**src/rtl/i2c_codec_pkg.sv**
```systemverilog
// Shared types and constants for the WM8731 control-port I2C responder.
package i2c_codec_pkg;

  localparam logic [6:0] WM8731_ADDR = 7'b0011010;
  localparam logic [6:0] REG_RESET   = 7'h0F;
  localparam logic [6:0] REG_ACTIVE  = 7'h09;

  typedef enum logic [3:0] {
    ST_IDLE,
    ST_ADDR,
    ST_ACK_A,
    ST_BYTE1,
    ST_ACK_1,
    ST_BYTE2,
    ST_ACK_2,
    ST_WAIT_STOP,
    ST_IGNORE
  } state_t;

  typedef struct packed {
    logic [6:0] reg_addr;
    logic [8:0] reg_data;
  } frame_t;

  // States in which SCL rising edges shift a data bit into the byte register.
  function automatic logic is_byte_state(input state_t s);
    return (s == ST_ADDR) || (s == ST_BYTE1) || (s == ST_BYTE2);
  endfunction

endpackage

```
**src/rtl/i2c_bus_sync.sv**
```systemverilog
// SCL/SDA synchronizer with single-cycle START, STOP, SCL-rise and SCL-fall pulses.
module i2c_bus_sync #(
  parameter int unsigned SYNC_STAGES = 2
) (
  input  logic i_clk,
  input  logic i_rst,
  input  logic i_scl,
  input  logic i_sda,
  output logic o_sda_s,
  output logic o_start,
  output logic o_stop,
  output logic o_scl_rise,
  output logic o_scl_fall
);

  logic [SYNC_STAGES-1:0] scl_ff;
  logic [SYNC_STAGES-1:0] sda_ff;
  logic                   scl_d;
  logic                   sda_d;
  logic                   scl_now;
  logic                   sda_now;

  // Flops reset to the idle bus level so leaving reset on an idle bus is silent.
  always_ff @(posedge i_clk or posedge i_rst) begin
    if (i_rst) begin
      scl_ff <= '1;
      sda_ff <= '1;
      scl_d  <= 1'b1;
      sda_d  <= 1'b1;
    end else begin
      scl_ff <= {scl_ff[SYNC_STAGES-2:0], i_scl};
      sda_ff <= {sda_ff[SYNC_STAGES-2:0], i_sda};
      scl_d  <= scl_ff[SYNC_STAGES-1];
      sda_d  <= sda_ff[SYNC_STAGES-1];
    end
  end

  assign scl_now    = scl_ff[SYNC_STAGES-1];
  assign sda_now    = sda_ff[SYNC_STAGES-1];
  assign o_sda_s    = sda_now;
  assign o_start    = scl_now & scl_d & sda_d & ~sda_now;
  assign o_stop     = scl_now & scl_d & ~sda_d & sda_now;
  assign o_scl_rise = scl_now & ~scl_d;
  assign o_scl_fall = ~scl_now & scl_d;

endmodule

```
**src/rtl/i2c_codec_responder.sv**
```systemverilog
// WM8731 write-only I2C control-port responder: ACKs {DEV_ADDR,W}, decodes 3-byte frames.
// Optional register shadow with combinational read port: define I2C_RESP_SHADOW_EN.
module i2c_codec_responder
  import i2c_codec_pkg::*;
#(
  parameter logic [6:0]  DEV_ADDR    = WM8731_ADDR,
  parameter int unsigned SYNC_STAGES = 2,
  parameter int unsigned NUM_REGS    = 16
) (
  input  logic       i_clk,
  input  logic       i_rst,
  input  logic       i_scl,
  input  logic       i_sda,
  output logic       o_sda_oe,
  output logic       o_wr_valid,
  output logic [6:0] o_reg_addr,
  output logic [8:0] o_reg_data,
  output logic       o_busy,
  output logic [7:0] o_nack_cnt
`ifdef I2C_RESP_SHADOW_EN
  ,
  input  logic [6:0] i_rd_addr,
  output logic [8:0] o_rd_data,
  output logic [0:0] o_active
`endif
);

  if (SYNC_STAGES < 2 || NUM_REGS < 10 || NUM_REGS > 128) begin : g_param_check
    $error("i2c_codec_responder: SYNC_STAGES must be >= 2 and NUM_REGS in 10..128");
  end

  logic   sda_s;
  logic   start_p;
  logic   stop_p;
  logic   scl_rise;
  logic   scl_fall;

  state_t     state;
  logic [2:0] bit_cnt;
  logic       byte_done;
  logic [7:0] shift_reg;
  logic [7:0] hi_byte;
  frame_t     frame;

  i2c_bus_sync #(
    .SYNC_STAGES(SYNC_STAGES)
  ) u_sync (
    .i_clk      (i_clk),
    .i_rst      (i_rst),
    .i_scl      (i_scl),
    .i_sda      (i_sda),
    .o_sda_s    (sda_s),
    .o_start    (start_p),
    .o_stop     (stop_p),
    .o_scl_rise (scl_rise),
    .o_scl_fall (scl_fall)
  );

  always_ff @(posedge i_clk or posedge i_rst) begin
    if (i_rst) begin
      state      <= ST_IDLE;
      bit_cnt    <= '0;
      byte_done  <= 1'b0;
      shift_reg  <= '0;
      hi_byte    <= '0;
      frame      <= '0;
      o_sda_oe   <= 1'b0;
      o_wr_valid <= 1'b0;
      o_reg_addr <= '0;
      o_reg_data <= '0;
      o_busy     <= 1'b0;
      o_nack_cnt <= '0;
    end else begin
      o_wr_valid <= 1'b0;

      if (scl_rise && is_byte_state(state)) begin
        shift_reg <= {shift_reg[6:0], sda_s};
        bit_cnt   <= bit_cnt + 3'd1;
        if (bit_cnt == 3'd7) byte_done <= 1'b1;
      end

      // Byte and ACK boundaries are all taken on the SCL falling edge.
      if (scl_fall) begin
        case (state)
          ST_ADDR: begin
            if (byte_done) begin
              byte_done <= 1'b0;
              if (shift_reg == {DEV_ADDR, 1'b0}) begin
                state    <= ST_ACK_A;
                o_sda_oe <= 1'b1;
              end else begin
                state <= ST_IGNORE;
                if (o_nack_cnt != 8'hFF) o_nack_cnt <= o_nack_cnt + 8'd1;
              end
            end
          end
          ST_BYTE1: begin
            if (byte_done) begin
              byte_done <= 1'b0;
              hi_byte   <= shift_reg;
              state     <= ST_ACK_1;
              o_sda_oe  <= 1'b1;
            end
          end
          ST_BYTE2: begin
            if (byte_done) begin
              byte_done <= 1'b0;
              frame     <= frame_t'({hi_byte, shift_reg});
              state     <= ST_ACK_2;
              o_sda_oe  <= 1'b1;
            end
          end
          ST_ACK_A: begin
            o_sda_oe <= 1'b0;
            bit_cnt  <= '0;
            state    <= ST_BYTE1;
          end
          ST_ACK_1: begin
            o_sda_oe <= 1'b0;
            bit_cnt  <= '0;
            state    <= ST_BYTE2;
          end
          ST_ACK_2: begin
            o_sda_oe   <= 1'b0;
            o_reg_addr <= frame.reg_addr;
            o_reg_data <= frame.reg_data;
            o_wr_valid <= 1'b1;
            state      <= ST_WAIT_STOP;
          end
          default: ;
        endcase
      end

      if (start_p) begin
        state     <= ST_ADDR;
        bit_cnt   <= '0;
        byte_done <= 1'b0;
        o_sda_oe  <= 1'b0;
        o_busy    <= 1'b1;
      end else if (stop_p) begin
        state     <= ST_IDLE;
        byte_done <= 1'b0;
        o_sda_oe  <= 1'b0;
        o_busy    <= 1'b0;
      end
    end
  end

`ifdef I2C_RESP_SHADOW_EN
  localparam int unsigned AW         = $clog2(NUM_REGS);
  localparam logic [7:0]  NUM_REGS_W = 8'(NUM_REGS);

  logic [8:0] shadow [NUM_REGS];

  // A write to the codec RESET register clears the whole shadow instead of storing.
  always_ff @(posedge i_clk or posedge i_rst) begin
    if (i_rst) begin
      for (int unsigned i = 0; i < NUM_REGS; i++) shadow[i] <= '0;
    end else if (o_wr_valid) begin
      if (o_reg_addr == REG_RESET) begin
        for (int unsigned i = 0; i < NUM_REGS; i++) shadow[i] <= '0;
      end else if ({1'b0, o_reg_addr} < NUM_REGS_W) begin
        shadow[o_reg_addr[AW-1:0]] <= o_reg_data;
      end
    end
  end

  always_comb begin
    o_rd_data = '0;
    if ({1'b0, i_rd_addr} < NUM_REGS_W) o_rd_data = shadow[i_rd_addr[AW-1:0]];
  end

  assign o_active = shadow[REG_ACTIVE[AW-1:0]][0];
`endif

endmodule

```
**config.mk**
```make
export PLATFORM = ihp-sg13g2
export DESIGN_NAME = i2c_codec_responder
export DESIGN_NICKNAME = d
export VERILOG_FILES = /design/src/rtl/i2c_codec_pkg.sv /design/src/rtl/i2c_bus_sync.sv /design/src/rtl/i2c_codec_responder.sv
export SDC_FILE = /design/constraint.sdc
export NUM_CORES = 1
export LEC_CHECK = 0
export ABC_AREA = 1
export ABC_CLOCK_PERIOD_IN_PS = 2200
export BUFFER_PORTS_ARGS = -buffer_cell sg13g2_buf_2
export CORE_ASPECT_RATIO = 1.2
export CORE_MARGIN = 18
export CORE_UTILIZATION = 58
export DETAILED_ROUTE_END_ITERATION = 10
export PLACE_DENSITY = 0.89
export SETUP_SLACK_MARGIN = 0.15
export SYNTH_ARGS = -nofsm -noshare
export SYNTH_HDL_FRONTEND = slang
export SYNTH_SLANG_ARGS = --single-unit
```
**constraint.sdc**
```tcl
create_clock -name i_clk -period 2.2 [get_ports i_clk]
set_input_delay 0.11 -clock i_clk [delete_from_list [all_inputs] [get_ports i_clk]]
set_output_delay 0.11 -clock i_clk [all_outputs]
set_load 0.01 [all_outputs]
```
* Word level (Yosys, flattened, before mapping) *
Cells that the tools add are included.

operators by class
  $add $sub $neg = 2
  equality and inequality tests = 14
  multiplexer cells = 30
  bitwise gates (word level) = 12
  reduce and logical (&&, ||, !) cells = 17

operators with widths
  operator               count
  $mux W4                7
  $pmux W4 S6            1
  $mux W1                17
  $reduce_and A5 Y1      3
  $eq A4 B3 Y1 const B   3
  $mux W3                4
  $ne A4 B4 Y1 const B   3
  $add A8 B1 Y8 const B  1
  $eq A4 B2 Y1 const B   2
  $eq A8 B6 Y1 const B   1
  $ne A8 B8 Y1 const B   1
  $reduce_bool A8 Y1     1
  $and A1 B1 Y1          7
  $reduce_and A3 Y1      2
  $reduce_or A3 Y1       2
  $not A1 Y1             5
  $reduce_bool A5 Y1     1
  $eq A4 B1 Y1 const B   1
  $ne A4 B1 Y1 const B   1
  $ne A4 B3 Y1 const B   1
  $reduce_or A2 Y1       2
  $add A3 B1 Y3 const B  1
  $eq A3 B3 Y1 const B   1
  $pmux W1 S3            1
  other kinds (5)        6

storage, ports and cells
  output and inout port bits = 27
  register bits = 73

* Longest topological paths before layout *
Gate-level depths: netlist (run 1).

  depth after elaboration = 10
  mapped depth = 10

* Modules after synthesis *
From an unflattened synthesis (run 1), not the netlist that was laid out.

unflattened totals
  cell total of the unflattened synthesis = 314
  area, all modules = 5724.4 sq um

by module, submodules not included
  module               area each (sq um)  times used  cells an instance
  i2c_codec_responder  5318.0             1           294
  i2c_bus_sync         406.4              1           20

* Worst setup path after synthesis (run 1) *
Ideal clock, no wire load.

  kind = flip-flop to flip-flop
  start = register o_nack_cnt[0]
  end = register o_nack_cnt[3]
  period minus slack after synthesis = 1.000 ns
  data required time = 2.072 ns
  setup slack = 1.200 ns
  library setup time = 0.128 ns
  data arrival time = 0.872 ns
  cell stages (with the launch flop) = 10
  cell sequence = dfrbpq_1 nand3_1 nor2b_2 nand2_1 nor2b_2 nand2_1 nand2_2 buf_8 nand2_1 o21ai_1

on the way
  word-level cells in the longest chain between the ends = 2

ends and longest elaborated chain
  what                                                   line                       source
  start, declared                                        i2c_codec_responder.sv:19  output logic [7:0] o_nack_cnt
  start signal, assigned                                 i2c_codec_responder.sv:93  if (o_nack_cnt != 8'hFF) o_nack_cnt <= o_nack_cnt + 8'd1;
  branches (longest 2 deep; another with $add A8 B1 Y8)  --

Parallel ways; which one is timed is not known.
A chain may end at the register's enable or synchronous reset.

* Final worst setup path (run 1) *
  start = register o_nack_cnt[0]
  end = register o_nack_cnt[1]

The elaborated chain is that of the path after synthesis.

==> run metrics, run 1 <==
row cnt=28; outcome=complete, but fails checks; DRC viols=0; core area=0.009500 sq mm; post-synthesis register bit count=73; CP Max Fanout=8; post-synthesis sequential area ratio=63.13%; Resized cells post-CTS=0; Total Wirelength=7947 microns; Max-cap violations=0; number of synthesis warnings=1; endpoints failing setup=0; initial antenna violation count=0; HP Class=input pin to async pin; Critical Path, Cell by Cell=nand3_1 > nor2b_2 > nand2_1 > nor2b_2 > nand2_1 > nand2_2 > buf_1 > nand2_1 > o21ai_1; Peak Freq=768.7 MHz; worst reg-to-reg setup slack=0.90 ns; Routability Congestion=0.4577; CP required=2.39 ns; layout cell share with drive strength beyond 1=17.32%; Worst path most repeated cell=nand2_1; failing checks=fanout limit; crit start category=flip-flop; Crit Path Class=flip-flop to flip-flop; CTS Root Cell=buf_4; vias in the first global route=2229; Worst R2R Path Depth=9; Tcrit/Tclk final=59.13%; worst vdd ir=3.288 mV; IO Pins=31; P_leak=231.5 nW; CTS tree=built; initial core utilization=59.63%; slowest stage delay, CP=0.24 ns; Top Registers=frame (16), o_reg_data (9); Final Hold Violating Endpoints=0; DR vias/cell=5.785; Biggest register=frame; cell-internal power=2.439 mW; RSZ-0062 raised after global routing=false; area grow syn2layout=14.09%; full die area=0.01821 sq mm; Tap Count=0; crit path launch=o_nack_cnt[0]; DR WL Metal3=3085 microns; fin area=0.006463 sq mm; Net Count, Synth=315; CTS max path bufs=2; post-synthesis average cell area=18.21 sq um; port bufs=30; Filler cells=435; Nets=380; normalized max-slew margin=91.19%; max-fanout violation count=1; Die Span X=126.2 microns; DR pass1 iterations=4; htree depth=4; largest net degree at the start of global routing=17; Cell variety after synth=26; first-pass GRT wire length=13590 microns; r2r endpoint=o_nack_cnt[1]; CTS sink count=73; DR WL Metal4=339 microns; Metal2 Wirelength=4522 microns; Final Max Tran Viols=0; DPL Wire Length=6232 microns; post-layout minimum cycle time=1.301 ns; clock-pin slew on the worst setup and hold paths=0.03 ns; via count=2204; Sw Share=14.53%; Worst-Skew Late Latency=0.33 ns; Tot GR Track Use=6.722%; Post-Syn Area=0.005665 sq mm; power consumption=2.854 mW; Pwr Density=441.6 mW/mm^2; setup_tns=0 ns; Logic pwr share=3.3%; Crit-path slowest cell=dfrbpq_1; arrival time of the worst setup path=1.49 ns; Antenna Cells=0; chip height=144.3 microns; Worst setup endpoint=o_nack_cnt[1]; WL/cell=20.86 microns; DRT iter0 DRCs=110; worst reg2reg startpoint=o_nack_cnt[0]; slew at the pin closest to its max-slew limit=0.2209 ns; clk_skew=0.003680 ns; max reg flops=16; CTS Buf Count=17; part of the power in the clock network=31.4%; sequential power share=65.4%; Top Layer Used=Metal4; Synth Instances=311; ANT nets after route=0; post-placement cell area=0.006000 sq mm; Critical Path Sink Type=flip-flop; fin util=68.03%; grt ovf=0; Top FF cell, synth=dfrbpq_1; P_sw=0.4146 mW
[synth_stat cells (4+ instances only)]
master	count	area [sq um]
a21oi_1	11	99.79
buf_2	5	45.36
dfrbpq_1	73	3576
inv_1	34	185.1
mux2_1	12	217.7
nand2_1	64	464.5
nand2_2	7	76.20
nand2b_1	4	36.29
nand3_1	7	63.50
nor2_1	27	196.0
nor2_2	4	43.55
nor2b_1	4	36.29
o21ai_1	37	335.7
[cells in the final DEF (no fill, tap or decap)]
cell and count:
a21o_1 2, a21oi_1 11, a21oi_2 1, and3_1 1, buf_1 22, buf_2 31, buf_4 1, buf_8 16
dfrbpq_1 73, dlygate4sd3_1 2, inv_1 41, inv_2 2, mux2_1 12, nand2_1 64, nand2_2 7, nand2b_1 4
nand3_1 7, nand4_1 1, nor2_1 27, nor2_2 4, nor2b_1 4, nor2b_2 3, nor3_1 1, nor3_2 1
o21ai_1 37, xnor2_1 3, xor2_1 3
[through the flow]
stage	worst slack (ns)	hold slack, ns	instances
3_3_place_gp	1.041	0.1845	355
2_1_floorplan	0.6110	0.1608	311
6_report	0.8990	0.1098	381
3_5_place_dp	0.9369	0.1863	355
5_1_grt	0.7248	0.09687	381
4_1_cts	0.9208	0.1090	381
[per-layer routing]
layer   GRT usage [%]  up-vias
Metal1              -     1189
Metal3          8.996       58
Metal4        0.02550        0
Metal2          19.02      957
Metal5              0        -
[what timing repair did]
item | CTS | global route
hold buffers | 2 | 0
hold endpoints to repair | 2 | 0
setup buffers | 0 | 0
[final cells by class]
class	count	area [sq um]	area share [%]
sequential	73	3576	55.33
multi-input combinational	193	1784	27.60
timing repair buffer	55	473.6	7.327
clock buffer	17	391.9	6.064
inverter	36	199.6	3.088
clock inverter	7	38.10	0.5896
[power groups by stage]
stage | Clock, mW | Sequential [mW] | Combinational [mW]
after floorplan | 0 | 1.88 | 0.0593
after global placement | 0 | 1.88 | 0.0900
after detailed placement | 0 | 1.88 | 0.0913
after CTS | 0.913 | 1.87 | 0.0949
after global routing | 0.975 | 1.87 | 0.106
final | 0.895 | 1.87 | 0.0934
[critical path: cells and delay by family, from the launching register on]
kind / cells / cell delay [ns]
simple gates: 7 / 0.71
compound gates: 1 / 0.06
flops: 1 / 0.24
buf+inv: 1 / 0.16
[worst min-delay path by stage]
stage	start	end	slack [ns]	cells past startpoint
4_1_cts	i_rst	o_nack_cnt[3]	0.11	2
2_1_floorplan	i_scl	u_sync.scl_ff[0]	0.16	1
5_1_grt	i_rst	o_nack_cnt[2]	0.1	2
3_5_place_dp	u_sync.sda_ff[0]	u_sync.sda_ff[1]	0.19	0
3_3_place_gp	u_sync.sda_ff[0]	u_sync.sda_ff[1]	0.18	0
6_report	i_rst	o_nack_cnt[2]	0.11	2
[cell families (layout without fill, tap and decap cells)]
group | after synthesis | count (layout) | synth area share, %
simple gates | 124 | 124 | 17.71
flops | 73 | 73 | 63.13
compound gates | 51 | 51 | 8.392
buf+inv | 45 | 115 | 5.381
mux | 12 | 12 | 3.844
xor+xnor | 6 | 6 | 1.537
Note: power is estimated with default switching activity, not from simulation.
==> run 2: changes to the inputs <==
--- a/config.mk
+++ b/config.mk
@@ -6,13 +6,13 @@
 export NUM_CORES = 1
 export LEC_CHECK = 0
 export ABC_AREA = 1
-export ABC_CLOCK_PERIOD_IN_PS = 2200
+export ABC_CLOCK_PERIOD_IN_PS = 1100
 export BUFFER_PORTS_ARGS = -buffer_cell sg13g2_buf_2
 export CORE_ASPECT_RATIO = 1.2
 export CORE_MARGIN = 18
-export CORE_UTILIZATION = 58
+export CORE_UTILIZATION = 52
 export DETAILED_ROUTE_END_ITERATION = 10
-export PLACE_DENSITY = 0.89
+export PLACE_DENSITY = 0.84
 export SETUP_SLACK_MARGIN = 0.15
 export SYNTH_ARGS = -nofsm -noshare
 export SYNTH_HDL_FRONTEND = slang
==> constraint.sdc (replaced) <==
create_clock -name i_clk -period 1.1 [get_ports i_clk]
set_input_delay 0.055 -clock i_clk [delete_from_list [all_inputs] [get_ports i_clk]]
set_output_delay 0.055 -clock i_clk [all_outputs]
set_load 0.01 [all_outputs]
==> run 2 against run 1 <==
  * The flow still finishes with violations (fanout limit)
  * Sequential power grew 99%
  * Critical path depth grew 1
  * Routed wire length grew 40%
  * Worst setup slack lost 0.89 ns
  * Critical path type unchanged
  * Clock skew grew 0.0010 ns
  * Die area grew 8.4%
  * Global-route usage grew 0.35 points
==> run metrics, run 2 (synthesis results as in run 1) <==
normalized max-slew margin=91.06%; area of the multi-input gates=0.002007 sq mm; worst path buffer plus inverter count=2; outcome=complete, but fails checks; WHS=0.1878 ns; commonest non-fill, non-tap cell in the layout=dfrbpq_1; layout cell share with drive strength beyond 1=38.15%; largest net degree at the start of global routing=17; CP Max Fanout=6; DRT iter0 DRCs=163; clk_skew=0.004675 ns; HP Class=input pin to flip-flop; Worst-Skew Late Latency=0.34 ns; failing checks=fanout limit; max-fanout violation count=1; worst vdd ir=8.002 mV; Nets=434; Storage cell area=0.003591 sq mm; Filler cells=415; DR vias/cell=5.932; Critical Path, Cell by Cell=inv_4 > nor2_2 > nand2_2 > nand2_2 > inv_1 > nand2_2 > nand2_2 > nor2b_2 > nand2_1 > nand2_1; Critical Path Sink Type=flip-flop; CP required=1.32 ns; WL/cell=25.13 microns; core area=0.01072 sq mm; endpoints failing setup=0; Crit-path slowest cell=dfrbpq_2; grt ovf=0; port bufs=30; Final Max Tran Viols=0; worst reg-to-reg setup slack=0.005 ns; row cnt=30; first-pass GRT wire length=15320 microns; CTS Buf Count=17; power consumption=5.935 mW; Pwr Density=771.7 mW/mm^2; Final Hold Violating Endpoints=0; ANT nets after route=0; Worst Hold Depth=3; via count=2628; Biggest register=frame; vias in the first global route=2461; Total Wirelength=11130 microns; Die Span X=131.3 microns; commonest non-fill, non-tap cells in the layout=65 x dfrbpq_1, 50 x buf_1, 42 x nand2_2; initial antenna violation count=0; CTS max path bufs=2; Worst R2R Path Depth=10; chip height=150.3 microns; crit start category=flip-flop; Tot GR Track Use=7.070%; max reg flops=16; DPL Wire Length=6157 microns; full die area=0.01973 sq mm; slew at the pin closest to its max-slew limit=0.2243 ns; Tcrit/Tclk final=99.51%; critical path depth=10; CTS Root Cell=buf_4; DR pass1 iterations=4; Crit Path Class=flip-flop to flip-flop; clock-pin slew on the worst setup and hold paths=0.03 ns; Routability Congestion=0.4610; initial core utilization=52.83%; post-layout minimum cycle time=1.095 ns; Peak Freq=913.6 MHz; fin util=71.73%; P_leak=264.9 nW; Top Registers=frame (16), o_reg_data (9); Worst path most repeated cell=nand2_2; CP delay by family, top=simple AND/OR/NAND/NOR gates; RSZ-0062 raised after global routing=true; slowest stage delay, CP=0.21 ns; CTS sink count=73; IO Pins=31; area grow syn2layout=35.78%; Antenna Cells=0; Tap Count=0; Max-cap violations=0; DRC viols=0; arrival time of the worst setup path=1.31 ns; CTS tree=built; htree depth=4
==> run 2: power by group <==
| part | internal [mW] | switching (mW) | total [mW] |
|---|---|---|---|
| clock | 1.20 | 0.759 | 1.96 |
| combinational | 0.101 | 0.144 | 0.245 |
| sequential | 3.69 | 0.0408 | 3.73 |
| total | 4.99 | 0.944 | 5.94 |
==> run 2: layer usage <==
| layer | vias to the layer above | track usage (%) | wire [microns] |
|---|---|---|---|
| Metal3 | 121 | 8.953 | 3823 |
| Metal2 | 1204 | 21.14 | 6540 |
| Metal5 | - | 0 | 0 |
| Metal4 | 0 | 0.07461 | 769 |
| Metal1 | 1303 | - | - |
==> run 2: worst paths after layout <==
path | to | from
max | state[2] | state[0]
min | u_sync.scl_ff[0] | i_scl
max reg2reg | state[2] | state[0]
min reg2reg | u_sync.sda_ff[1] | u_sync.sda_ff[0]
max in group asynchronous | shift_reg[2] | i_rst
min in group asynchronous | o_nack_cnt[7] | i_rst
==> run 2: area by class of cell <==
class	count	share of cell area (%)
flip-flops and latches	73	46.69
multi-input cells	193	26.09
repair buffers	109	18.07
clock buffers	25	5.850
inverters	36	2.807
clock inverters	7	0.4954
==> run 2: tightest hold or removal path, delay by kind of cell <==
family / cells / cell delay (ns)
buffers and inverters: 3 / 0.44
==> run 2: metrics by stage <==
stage / instance area (sq um) / worst slack (ns) / TNS, ns / instances
finish: 7691 / 0.005434 / 0 / 443
global route: 7691 / -0.07721 / -0.4733 / 443
CTS: 7076 / 0.1135 / 0 / 429
detailed placement: 6145 / 0.01485 / 0 / 363
global placement: 6145 / 0.07768 / 0 / 363
floorplan: 5675 / 0.1558 / 0 / 311
==> run 2: timing repair <==
item / CTS / global route
hold buffers: 3 / 0
hold endpoints to repair: 6 / 0
pin swaps: 20 / 24
endpoints found under the setup margin: 60 / 65
resized for setup: 34 / 82
setup buffers: 31 / 14
==> run 3: changes to the inputs <==
==> constraint.sdc (replaced) <==
create_clock -name i_clk -period 1.1 [get_ports i_clk]
set_input_delay 0.22 -clock i_clk [delete_from_list [all_inputs] [get_ports i_clk]]
set_output_delay 0.22 -clock i_clk [all_outputs]
set_load 0.1 [all_outputs]
==> run 3 against run 2 <==
  * The flow still finishes with violations (fanout limit)
  * Register-to-register slack barely moved
  * Sequential share of layout area fell by 2.5 points
  * Core utilization rose by 4.3 points
  * Final area rose by 6.0%
  * Routed wire length rose by 6.3%
  * Critical path type unchanged
  * Die area did not move
==> run metrics, run 3 (synthesis results as in run 1) <==
Total Wirelength=11840 microns; Tcrit/Tclk final=99.78%; vias in the first global route=2512; Storage cell area=0.003598 sq mm; max-fanout violation count=1; post-layout minimum cycle time=1.098 ns; area of the multi-input gates=0.002041 sq mm; r2r endpoint=state[1]; P_leak=252.9 nW; CP Max Fanout=6; initial antenna violation count=0; clock-pin slew on the worst setup and hold paths=0.04 ns; commonest non-fill, non-tap cell in the layout=dfrbpq_1; Filler cells=358; fin area=0.008150 sq mm; via count=2721; Final Max Tran Viols=0; worst reg2reg startpoint=state[0]; max reg flops=16; CTS Buf Count=17; Peak Freq=911.1 MHz; IO Pins=31; layout cell share with drive strength beyond 1=41.23%; CTS sink count=73; Logic pwr share=6.0%; chip height=150.3 microns; worst reg-to-reg setup slack=0.002 ns; RSZ-0062 raised after global routing=true; Sw Share=17.08%; failing checks=fanout limit; Critical Path Sink Type=flip-flop; Worst R2R Path Depth=11; CTS max path bufs=2; part of the power in the clock network=32.3%; HP Class=input pin to async pin; cell-internal power=5.030 mW; clk_skew=0.005762 ns; WHS=0.1355 ns; power consumption=6.066 mW; commonest non-fill, non-tap cells in the layout=61 x dfrbpq_1, 60 x buf_1, 53 x buf_8; Tap Count=0; endpoints failing setup=0; CP required=1.32 ns; arrival time of the worst setup path=1.32 ns; sequential power share=61.7%; Biggest register=frame; post-placement cell area=0.006154 sq mm; area grow syn2layout=43.88%; DRC viols=0; CTS Root Cell=buf_4; Top Registers=frame (16), o_reg_data (9); Max-cap violations=0; fin util=76.01%; first-pass GRT wire length=15850 microns; Post-Layout Cell Count=456; htree depth=4; grt ovf=0; outcome=complete, but fails checks; CTS tree=built; P_sw=1.036 mW; DR vias/cell=5.967; Routability Congestion=0.4598; DR pass1 iterations=5; core area=0.01072 sq mm; Pwr Density=744.3 mW/mm^2; Metal2 Wirelength=7169 microns; Worst-Skew Late Latency=0.33 ns; ANT nets after route=0; Nets=447; normalized max-slew margin=91.09%; placed cell count=363; Die Span X=131.3 microns; worst vdd ir=8.046 mV; Antenna Cells=0; row cnt=30; DR WL Metal4=764 microns; Tot GR Track Use=7.226%; DPL Wire Length=6020 microns; DR WL Metal3=3889 microns; Final Hold Violating Endpoints=0; slew at the pin closest to its max-slew limit=0.2235 ns; full die area=0.01973 sq mm; initial core utilization=52.83%; DRT iter0 DRCs=253; largest net degree at the start of global routing=17; WL/cell=25.96 microns; port bufs=30; Crit Path Class=flip-flop to flip-flop; crit start category=flip-flop
[run 3: cell count changes in the layout (fill, tap and decap cells not counted), moves of 7 or more]
cell,previous run,this run
buf_1,50,60
nand2_1,29,22
nand2_2,42,49
buf_2,41,20
buf_8,32,53
[run 3: how the worst max path moves through the flow]
stage | startpoint | slack, ns | to | cells past startpoint
after global placement | state[2] | 0.07 | frame[12] | 8
after global routing | state[0] | -0.06 | o_nack_cnt[6] | 9
after CTS | state[0] | 0.11 | bit_cnt[2] | 9
after detailed placement | state[0] | -0.003 | frame[9] | 7
after floorplan | o_nack_cnt[0] | -0.06 | o_nack_cnt[1] | 9
final | state[0] | 0.002 | state[1] | 11
[run 3: layout make-up]
| cell class | count | area share (%) |
|---|---|---|
| inverter | 36 | 2.627 |
| timing repair buffer | 122 | 22.20 |
| sequential | 73 | 44.15 |
| clock buffer | 25 | 5.521 |
| multi-input combinational | 193 | 25.04 |
| clock inverter | 7 | 0.4675 |
[run 3: power by group through the flow]
stage                     combinational [mW]  clock, mW  sequential (mW)
after floorplan                        0.119          0             3.84
after global placement                 0.274          0             3.76
after detailed placement               0.276          0             3.77
after CTS                              0.306       1.96             3.73
after global routing                   0.387       2.09             3.75
final                                  0.364       1.96             3.74
[run 3: per-stage QoR]
| step | setup TNS, ns | setup WS (ns) |
|---|---|---|
| after floorplan | -0.2972 | -0.05546 |
| after global placement | 0 | 0.07360 |
| after detailed placement | -0.002832 | -0.002832 |
| after CTS | 0 | 0.1070 |
| after global routing | -0.4564 | -0.05623 |
| final | 0 | 0.002421 |
[run 3: timing repair]
| item | in CTS | in global routing |
|---|---|---|
| setup buffers | 31 | 28 |
| pin swaps | 11 | 24 |
| hold buffers | 2 | 0 |
| setup endpoints to repair | 83 | 89 |
| gates resized for setup | 68 | 109 |
| hold endpoints to repair | 2 | 0 |
[run 3: routing by layer]
layer	share of wire, %	vias up	track usage, %
Metal4	6.5	4	0
Metal5	0.12	-	0
Metal1	-	1325	-
Metal3	33	138	9.363
Metal2	61	1254	21.39
[run 3: critical path: stages, from the launching register on]
cell,delay [ns]
dfrbpq_2,0.20
inv_2,0.04
nor2_2,0.09
nand2_2,0.13
buf_2,0.11
nand2_2,0.04
inv_2,0.04
nand2_2,0.04
nand2_2,0.10
nor2b_2,0.09
nand2_2,0.07
nand2_2,0.04
